`config.mk`:
```
export PLATFORM = ihp-sg13g2
export DESIGN_NAME = fsmd_gray_decoder
export DESIGN_NICKNAME = d
export VERILOG_FILES = /design/src/rtl/fsmd_gray_decoder.sv
export SDC_FILE = /design/constraint.sdc
export NUM_CORES = 1
export LEC_CHECK = 0
export BUFFER_PORTS_ARGS = -buffer_cell sg13g2_buf_2
export CORE_MARGIN = 20
export CORE_UTILIZATION = 49
export DETAILED_ROUTE_END_ITERATION = 12
export GPL_TIMING_DRIVEN = 0
export PLACE_DENSITY = 0.75
export SLEW_MARGIN = 20
export SYNTH_ARGS = -nofsm -noshare
export SYNTH_HDL_FRONTEND = slang
export SYNTH_SLANG_ARGS = --single-unit
```
`constraint.sdc`:
```
create_clock -name clk -period 1.1 [get_ports clk]
set_input_delay 0.11 -clock clk [delete_from_list [all_inputs] [get_ports clk]]
set_output_delay 0.11 -clock clk [all_outputs]
set_load 0.01 [all_outputs]
```
`src/rtl/fsmd_gray_decoder.sv`:
```
// Bit-serial Gray-to-binary decoder with valid/ready ports,
// adjacency checking of consecutive words and overrun detection.
module fsmd_gray_decoder #(
    parameter int WIDTH = 4,
    parameter int CNT_W = 8
) (
    input  logic             clk,
    input  logic             rst,
    input  logic [WIDTH-1:0] gray_in,
    input  logic             in_valid,
    output logic             in_ready,
    output logic [WIDTH-1:0] bin_out,
    output logic             adj_err,
    output logic             out_valid,
    input  logic             out_ready,
    output logic [CNT_W-1:0] err_cnt,
    output logic             overrun,
    input  logic             seq_clr
);

    localparam int IW = $clog2(WIDTH);
    localparam logic [1:0] S_IDLE  = 2'd0;
    localparam logic [1:0] S_SHIFT = 2'd1;
    localparam logic [1:0] S_HOLD  = 2'd2;
    localparam logic [IW-1:0] IDX_MAX = IW'(WIDTH - 1);

    logic [1:0]       state_q, state_d;
    logic [WIDTH-1:0] g_q, g_d;
    logic [WIDTH-1:0] b_q, b_d;
    logic [IW-1:0]    idx_q, idx_d;
    logic [WIDTH-1:0] prev_gray_q, prev_gray_d;
    logic             prev_valid_q, prev_valid_d;
    logic             adj_q, adj_d;
    logic [CNT_W-1:0] cnt_q, cnt_d;
    logic             ovr_q, ovr_d;

    logic [WIDTH-1:0] diff;
    logic [IW-1:0]    idx_up;
    logic             one_hot;
    logic             accept;

    always_comb begin
        state_d      = state_q;
        g_d          = g_q;
        b_d          = b_q;
        idx_d        = idx_q;
        prev_gray_d  = prev_gray_q;
        prev_valid_d = prev_valid_q;
        adj_d        = adj_q;
        cnt_d        = cnt_q;
        ovr_d        = ovr_q;

        diff    = gray_in ^ prev_gray_q;
        one_hot = (diff != '0) && ((diff & (diff - WIDTH'(1))) == '0);
        idx_up  = idx_q + IW'(1);
        accept  = (state_q == S_IDLE) && in_valid;

        case (state_q)
            S_IDLE: begin
                if (in_valid) begin
                    g_d     = gray_in;
                    idx_d   = IDX_MAX;
                    state_d = S_SHIFT;
                end
            end
            S_SHIFT: begin
                // MSB copies through; lower bits fold in the bit just above
                if (idx_q == IDX_MAX)
                    b_d[idx_q] = g_q[idx_q];
                else
                    b_d[idx_q] = b_q[idx_up] ^ g_q[idx_q];
                if (idx_q == '0) begin
                    idx_d   = IDX_MAX;
                    state_d = S_HOLD;
                end else begin
                    idx_d = idx_q - IW'(1);
                end
            end
            S_HOLD: begin
                if (out_ready)
                    state_d = S_IDLE;
            end
            default: state_d = S_IDLE;
        endcase

        if (accept) begin
            prev_gray_d  = gray_in;
            prev_valid_d = 1'b1;
            if (prev_valid_q && !one_hot && !seq_clr) begin
                adj_d = 1'b1;
                if (cnt_q != '1)
                    cnt_d = cnt_q + CNT_W'(1);
            end else begin
                adj_d = 1'b0;
            end
        end

        if (in_valid && (state_q != S_IDLE))
            ovr_d = 1'b1;

        // A clear coinciding with an accept still seeds the new history
        if (seq_clr) begin
            cnt_d = '0;
            ovr_d = 1'b0;
            if (!accept)
                prev_valid_d = 1'b0;
        end
    end

    always_ff @(posedge clk or posedge rst) begin
        if (rst) begin
            state_q      <= S_IDLE;
            g_q          <= '0;
            b_q          <= '0;
            idx_q        <= IDX_MAX;
            prev_gray_q  <= '0;
            prev_valid_q <= 1'b0;
            adj_q        <= 1'b0;
            cnt_q        <= '0;
            ovr_q        <= 1'b0;
        end else begin
            state_q      <= state_d;
            g_q          <= g_d;
            b_q          <= b_d;
            idx_q        <= idx_d;
            prev_gray_q  <= prev_gray_d;
            prev_valid_q <= prev_valid_d;
            adj_q        <= adj_d;
            cnt_q        <= cnt_d;
            ovr_q        <= ovr_d;
        end
    end

    assign in_ready  = (state_q == S_IDLE);
    assign out_valid = (state_q == S_HOLD);
    assign bin_out   = b_q;
    assign adj_err   = adj_q;
    assign err_cnt   = cnt_q;
    assign overrun   = ovr_q;

endmodule

```
# Word level (Yosys, flattened, before mapping)
# Cells that the tools add are included.
[op_classes]
n_reduce_logical = 22
n_eq_ne = 7
n_lt_le_gt_ge = 3
muxes = 26
n_addsub = 4
bitwise = 3
[op_table]
columns = ["op", "n"]
rows = [
  ["two-way mux 8 bit", 4],
  ["nonzero test 2 bit", 6],
  ["two-way mux 2 bit", 5],
  ["two-way mux 1 bit", 9],
  ["adder 8 x 1 -> 8 bit (second input constant)", 1],
  ["bitwise mux 4 bit", 2],
  ["inequality test 8 bit (second input constant)", 1],
  ["logical AND 1 bit", 6],
  ["less-than comparator 2 x 3 -> 1 bit (second input constant)", 2],
  ["one-hot mux 2 bit (3 select lines)", 1],
  ["AND reduction 3 bit", 2],
  ["bitwise AND 4 bit", 1],
  ["binary-select mux 1 bit (select 2 bit)", 2],
  ["equality test 2 bit (second input constant)", 2],
  ["zero test 2 bit", 2],
  ["zero test 4 bit", 1],
  ["two-way mux 4 bit", 1],
  ["inequality test 2 bit (second input constant)", 2],
  ["one-hot mux 2 bit (2 select lines)", 1],
  ["AND reduction 2 bit", 2],
  ["nonzero test 4 bit", 1],
  ["subtractor 4 x 1 -> 4 bit (second input constant)", 1],
  ["XOR 4 bit", 1],
  ["adder 2 x 1 -> 2 bit (second input constant)", 1],
  ["other kinds (7)", 8],
]
[word_totals]
ff_bits = 27
elab_cells = 74
output_inout_bits = 16
input_bits = 9

# Logic depth before layout (Yosys ltp)
# Gate-level depths: netlist (run 1).
[logic_depth]
depth_word = 11
mapped_depth = 6
depth_no_buf = 5

# Worst setup path before layout (run 1)
# Ideal clock, no wire load.
[synth_path]
path_kind = "reg-to-reg"
start = "register, netlist name g_q[1]"
end = "register cnt_q[1] (netlist: err_cnt[1])"
path_slack_ps = -37
stages_incl_launch_ff = 7
required_time_ps = 978
n_path_buf = 1
synth_period_minus_slack_ps = 1137
t_arrival_ps = 1015
setup_time_ps = 122
path_cell_list = "dfrbpq_1 xor2_1 nor3_1 a221oi_1 buf_2 and2_1 mux2_1"
[synth_rtl]
columns = ["element", "line_no", "source"]
rows = [
  ["end signal: assignment", "129", "cnt_q <= cnt_d;"],
  ["end: declaration", "34", "logic [CNT_W-1:0] cnt_q, cnt_d;"],
]

==> results of run 1 <==
[area by class of cell]
type	count	share of cell area [%]
multi-input combinational	82	36.48
buffer	3	1.146
timing repair buffer	42	16.45
clock buffer	5	1.686
inverter	10	2.023
sequential	23	42.01
clock inverter	1	0.2023
[stage by stage]
stage,setup TNS [ns],cells,utilization [%],total power [mW],setup WS [ns]
floorplan,-0.03207,118,-,2.289,-0.03207
global placement,-0.8866,142,60.01,2.505,-0.1863
detailed placement,-1.996,149,61.28,2.558,-0.3532
CTS,-1.013,164,65.53,3.025,-0.1593
global route,-2.008,166,67.16,3.412,-0.2802
finish,-1.083,166,67.16,3.237,-0.1508
[worst max-delay path by stage]
stage / start / to / slack (ns) / cells after the start
after detailed placement: g_q[0] / err_cnt[1] / -0.35 / 7
final: g_q[0] / err_cnt[4] / -0.15 / 8
after floorplan: g_q[1] / err_cnt[1] / -0.03 / 6
after global placement: g_q[1] / err_cnt[1] / -0.19 / 6
after CTS: g_q[0] / err_cnt[6] / -0.16 / 7
after global routing: g_q[0] / err_cnt[6] / -0.28 / 7
[cells by family (layout without fill, tap and decap cells)]
logic type      after synthesis  after routing  share of synthesized area, %
flops                        23             23                         51.62
compound gates               17             17                         7.978
simple gates                 45             45                         19.12
mux                          13             13                         12.72
buf+inv                      13             61                         3.907
xor+xnor                      7              7                         4.655
[cells in the mapped netlist]
cell type,number
nand2_1,10
a21oi_1,6
buf_1,1
nand2b_1,2
buf_4,1
inv_1,10
o21ai_1,6
xnor2_1,1
dfrbpq_1,23
nand4_1,1
nand3_1,5
and3_1,2
and2_1,2
a221oi_1,2
nor4_1,3
mux2_2,1
xor2_1,6
nor3_1,5
mux2_1,10
nor2_1,8
nor2_2,1
nor4_2,1
buf_2,1
nor2b_1,3
and4_1,1
a21o_1,2
mux4_1,2
nor3_2,1
a22oi_1,1
[report_power, final]
group / internal, mW / switching, mW / total [mW]
registers: 1.49 / 0.154 / 1.64
logic: 0.810 / 0.526 / 1.34
clock network: 0.0936 / 0.167 / 0.261
total: 2.39 / 0.847 / 3.24
[state kept, by name, indices dropped and copies added (netlist names)]
signal,count
state_q,2
adj_err,1
overrun,1
err_cnt,8
bin_out,4
g_q,4
idx_q,2
prev_valid_q,1
[critical path: cells and delay by family, from the launching register on]
family / cells / cell delay, ns
and+or+nand+nor: 1 / 0.07
buffers and inverters: 3 / 0.30
AOI/OAI and AO/OA: 2 / 0.29
xor gates and xnor gates: 2 / 0.27
DFF: 1 / 0.21
[layer usage]
| metal | track usage [%] | up-vias |
|---|---|---|
| Metal5 | 0 | - |
| Metal4 | 0 | 0 |
| Metal3 | 7.571 | 14 |
| Metal2 | 14.50 | 441 |
| Metal1 | - | 529 |
[repair_timing]
item / CTS / global route
gates resized for setup: 11 / 7
pin swaps: 11 / 6
setup buffers: 10 / 2
endpoints found under the setup margin: 9 / 9
==> summary.txt, run 1 <==
Die
  – Die Area: 0.01139 mm^2
  – TAP cells: 0
  – Core area: 0.004006 mm^2
  – FP Rows: 16
  – DIE WIDTH: 106.7 um
  – Io pins: 25
  – Die Height: 106.7 um
  – Initial Util: 54.48%

GRT
  – GRT Total Usage: 5.295%
  – Number of global-route vias before repair: 1048
  – First-pass GRT wire length: 6.465 mm
  – GRT Residual Overflow: 0
  – Largest net degree at the start of global routing: 9
  – Initial antenna violation count: 0

Power
  – Pwr per Cell Area: 1203 mW/mm^2
  – Max rail drop VDD: 6.083 mV
  – Leak pwr: 96.38 nW

Layout
  – Number of nets in the layout: 176
  – Fraction of layout cells with a size suffix above 1: 29.52%
  – Area of the multi-input gates: 981.6 um^2
  – Most frequent cells in the layout: buf_2 (33), dfrbpq_1 (21), inv_1 (11), mux2_1 (10), buf_1 (10)
  – P&R area growth vs syn: 23.28%
  – Design Area, Final: 0.002691 mm^2
  – N_diodes: 0
  – Layout fillers: 206
  – Storage element area: 0.001130 mm^2
  – Most common cell after layout, fill and taps aside: buf_2

Timing
  – Endpoints failing hold: 0
  – Peak Freq: 0.7995 GHz
  – Slew Limit Headroom: 90.45%
  – Tightest hold margin: 0.1033 ns
  – Min Tclk post-route: 1.251 ns
  – Clock Skew: 0.006653 ns
  – Final setup viols: 9
  – Max Slew Vio Count: 0
  – RSZ-0062 raised after global routing: yes
  – Max-fanout violation count: 0
  – Worst-margin pin slew: 0.2395 ns
  – PnR worst setup slack: -0.1508 ns
  – Period Utilization, post-route: 113.7%

Synth
  – Sequential area share after synthesis: 51.62%
  – Distinct cells, synth: 29
  – Post-Syn Nets: 127
  – Mapped Area: 0.002183 mm^2
  – Share of the synthesized area in the top cell type: 51.62%
  – Largest cells by area after synthesis: dfrbpq_1 (52%), mux2_1 (8.3%), xor2_1 (4.0%)
  – Post-Syn Instances: 118
  – FF+latch count, synth: 23
  – YS warnings: 1
  – Top cell type by total area after synthesis: dfrbpq_1
  – Mean area per synthesized cell: 18.50 um^2

Clock network
  – CTS Hold Bufs: 0
  – Clock Latency Late Sink: 0.20 ns
  – H-tree depth: 2
  – Clock transition at path regs: 0.06 ns
  – CTS tree: built
  – CTS max path bufs: 2
  – Root buffer cell: buf_2
  – TritonCTS buffer count: 5
  – CTS sink cnt: 23

Hold path
  – Hold path endpoint: state_q[1]
  – Worst Hold Depth: 3
  – Worst hold path type: input pin to flop
  – Worst Hold Launch: out_ready

Setup path
  – Crit path launch type: flop
  – Crit-path cells: xor2_1, xor2_1, a221oi_1, buf_2, buf_8, buf_8, nand3_1, a21oi_1
  – Reg2reg setup slack: -0.15 ns
  – CP required: 1.17 ns
  – Worst r2r dst: err_cnt[4]
  – WP data arrival: 1.32 ns
  – Critical path's slowest cell: dfrbpq_2
  – Crit-path max FO: 5
  – Reg2Reg Launch Point: g_q[0]
  – WS Path Type: flop to flop
  – CP endpoint kind: flop
  – R2r worst-path depth: 8
  – Max incr delay on CP: 0.21 ns

Detailed routing
  – Routed length per instance: 24.65 um
  – DRT Metal2 WL: 2.346 mm
  – DRC errors left: 0
  – Detail Route Antenna Nets: 0
  – Vias per cell: 5.928
  – Final WL: 4.092 mm
  – Top layer in use: Metal4
  – Vias: 984
  – Metal4 wire length: 60 um
  – First DRT Iteration DRCs: 52
  – DRT Pass-1 Iters: 4
  – Metal3 WL: 1.685 mm

Run
  – MaxCap Viol Count: 0

Outcome
  – Violations in the final reports: negative setup slack
  – Status: finished with violations

Place
  – Placed inst area: 0.002455 mm^2
  – Post-DP HPWL: 3.032 mm
  – PortBufs: 24
  – Final Wtd Congestion: 0.4729
Note: power is estimated with default switching activity, not from simulation.
==> run 2, diff against run 1 <==
CORE_MARGIN = default   (was 20)
SLEW_MARGIN = default   (was 20)
==> summary.txt, run 2 (synthesis results as in run 1) <==
Outcome
  – Status: finished with violations
  – Violations in the final reports: negative setup slack

Power
  – Comb pwr share: 35.7% (-5.6 points)
  – Leak pwr: 114.7 nW (+19%)
  – Int Pwr: 2.171 mW (-9.1%)
  – Max rail drop VDD: 7.339 mV (+21%)
  – Switching share of power: 26.98% (+0.81 points)
  – Clk pwr share: 9.0% (+0.9 points)
  – Sequential Power Share: 55.3% (+4.6 points)
  – Total Power: 2.973 mW (-8.1%)
  – Pwr per Cell Area: 1129 mW/mm^2 (-6.2%)
  – Psw: 802.2 uW (-5.3%)

Setup path
  – Reg2reg setup slack: -0.15 ns (about the same)
  – Crit-path max FO: 7 (+2)
  – Reg2Reg Launch Point: g_q[1]
  – CP required: 1.19 ns (+0.02 ns)
  – Worst r2r dst: err_cnt[4]
  – Critical Path Start: g_q[1]
  – Crit path launch type: flop
  – WS Path Type: flop to flop
  – WP data arrival: 1.34 ns (+0.02 ns)
  – CP endpoint kind: flop
  – R2r worst-path depth: 8 (unchanged)

Place
  – Final Wtd Congestion: 0.4975 (+5.2%)
  – Post-DP HPWL: 2.997 mm (-1.1%)
  – PortBufs: 24 (unchanged)
  – Cell Count Post-Placement: 149 (unchanged)

Layout
  – Layout fillers: 228 (+11%)
  – Fraction of layout cells with a size suffix above 1: 30.30% (+0.78 points)
  – P&R area growth vs syn: 20.70%
  – Most frequent cells in the layout: buf_2 (33), dfrbpq_1 (18), buf_1 (13), inv_1 (11), mux2_1 (10)
  – Non-filler cells, final: 165 (-0.60%)
  – Max reg flops: 8 (unchanged)
  – Number of nets in the layout: 175 (-0.57%)
  – N_diodes: 0 (unchanged)
  – Most common cell after layout, fill and taps aside: buf_2

Timing
  – Worst-margin pin slew: 0.2429 ns (+0.003387 ns)
  – Max Slew Vio Count: 0 (unchanged)
  – Final setup viols: 9 (unchanged)
  – Period Utilization, post-route: 113.7% (about the same)
  – Min Tclk post-route: 1.251 ns (+0.0001630 ns)
  – Slew Limit Headroom: 90.31% (-0.14 points)
  – Peak Freq: 0.7994 GHz (about the same)
  – Clock Skew: 0.006724 ns (+0.00007105 ns)
  – Endpoints failing hold: 0 (unchanged)
  – PnR worst setup slack: -0.1510 ns (-0.0001630 ns)
  – Max-fanout violation count: 0 (unchanged)
  – RSZ-0062 raised after global routing: yes

Detailed routing
  – Vias per cell: 5.939 (+0.20%)
  – Metal4 wire length: 81 um (+35%)
  – Final WL: 4.081 mm (-0.27%)
  – Detail Route Antenna Nets: 0 (unchanged)
  – Routed length per instance: 24.73 um (+0.34%)
  – DRT Metal2 WL: 2.445 mm (+4.2%)
  – DRC errors left: 0 (unchanged)
  – First DRT Iteration DRCs: 69 (+33%)
  – DRT Pass-1 Iters: 4 (unchanged)
  – Vias: 980 (-0.41%)
  – Metal3 WL: 1.554 mm (-7.8%)

Run
  – MaxCap Viol Count: 0 (unchanged)

Die
  – Io pins: 25 (unchanged)
  – Die Height: 101.7 um (-4.7%)
  – DIE WIDTH: 101.7 um (-4.7%)
  – TAP cells: 0 (unchanged)
  – FP Rows: 17 (+1)
  – Core area: 0.004257 mm^2 (+6.2%)
  – Initial Util: 51.28% (-3.2 points)
  – Die Area: 0.01035 mm^2 (-9.1%)

Hold path
  – Worst Hold Depth: 3 (unchanged)
  – Worst Hold Launch: out_ready
  – Worst hold path type: input pin to flop
  – Hold path endpoint: state_q[1]

Clock network
  – CTS Hold Bufs: 0 (unchanged)
  – TritonCTS buffer count: 5 (unchanged)
  – Clock Latency Late Sink: 0.21 ns (about the same)
  – H-tree depth: 2 (unchanged)
  – Root buffer cell: buf_2
  – Clock transition at path regs: 0.07 ns (about the same)
  – CTS sink cnt: 23 (unchanged)
  – CTS max path bufs: 2 (unchanged)
  – CTS tree: built

GRT
  – Initial antenna violation count: 0 (unchanged)
  – Largest net degree at the start of global routing: 9 (unchanged)
  – Number of global-route vias before repair: 998 (-4.8%)
  – GRT Residual Overflow: 0 (unchanged)
  – GRT Total Usage: 5.872% (+0.58 points)
  – First-pass GRT wire length: 6.559 mm (+1.5%)
[run 2: cell count changes in the layout (fill, tap and decap cells not counted)]
cell,delta
a21oi_1,-1
buf_1,+3
and2_2,+1
a21oi_2,+1
dfrbpq_2,+3
nor3_1,-1
nor2_2,-1
and2_1,-1
dfrbpq_1,-3
nor3_2,+1
nor2_1,+1
buf_8,-4
[run 2: what timing repair did]
action | CTS | global route
endpoints found under the setup margin | 9 | 9
pin swaps | 9 | 6
setup buffers | 11 | 2
resized for setup | 8 | 7
[run 2: power groups by stage]
stage | logic [mW] | registers, mW | clock network, mW
4_1_cts | 1.04 | 1.64 | 0.276
2_1_floorplan | 0.652 | 1.64 | 0
3_5_place_dp | 0.895 | 1.66 | 0
6_report | 1.06 | 1.64 | 0.268
5_1_grt | 1.17 | 1.68 | 0.312
3_3_place_gp | 0.851 | 1.65 | 0
[run 2: final cells by class]
class | count | area [um^2] | share of cell area [%]
plain buffers | 3 | 30.84 | 1.171
clock buffers | 5 | 45.36 | 1.722
clock inverters | 1 | 5.443 | 0.2066
inverters | 10 | 54.43 | 2.066
multi-input cells | 82 | 992.5 | 37.67
flip-flops and latches | 23 | 1136 | 43.11
repair buffers | 41 | 370.1 | 14.05
[run 2: how the worst max path moves through the flow]
| stage | endpoint | cells after the start | slack (ns) |
|---|---|---|---|
| floorplan | err_cnt[1] | 6 | -0.03 |
| global placement | err_cnt[1] | 6 | -0.16 |
| detailed placement | err_cnt[1] | 7 | -0.32 |
| CTS | err_cnt[1] | 7 | -0.15 |
| global route | err_cnt[4] | 8 | -0.26 |
| finish | err_cnt[4] | 8 | -0.15 |
[run 2: routing by layer]
metal	global-route usage (%)	part of all wire, %	vias to the layer above
Metal5	0	0	-
Metal4	0.09394	2.0	0
Metal3	7.777	38	18
Metal2	16.96	60	437
Metal1	-	-	525
[run 2: worst max-delay path, cell delays in order (launching register included)]
cell and delay [ns]:
dfrbpq_2 0.21, xor2_1 0.17, nor3_1 0.09, a221oi_1 0.19, buf_2 0.13, buf_8 0.08, buf_2 0.07, nand3_1 0.09
a21oi_1 0.10
[run 2: stage by stage]
stage          utilization [%]  area, um^2  hold slack [ns]  setup TNS [ns]  setup WS (ns)
2_1_floorplan                -        2186           0.2224        -0.03207       -0.03207
5_1_grt                  61.89        2635          0.06844          -1.739        -0.2637
3_3_place_gp             56.48        2404           0.2777         -0.7091        -0.1585
6_report                 61.89        2635          0.09248         -0.8614        -0.1510
3_5_place_dp             57.67        2455           0.2827          -1.927        -0.3245
4_1_cts                  61.21        2605          0.08630         -0.9715        -0.1484
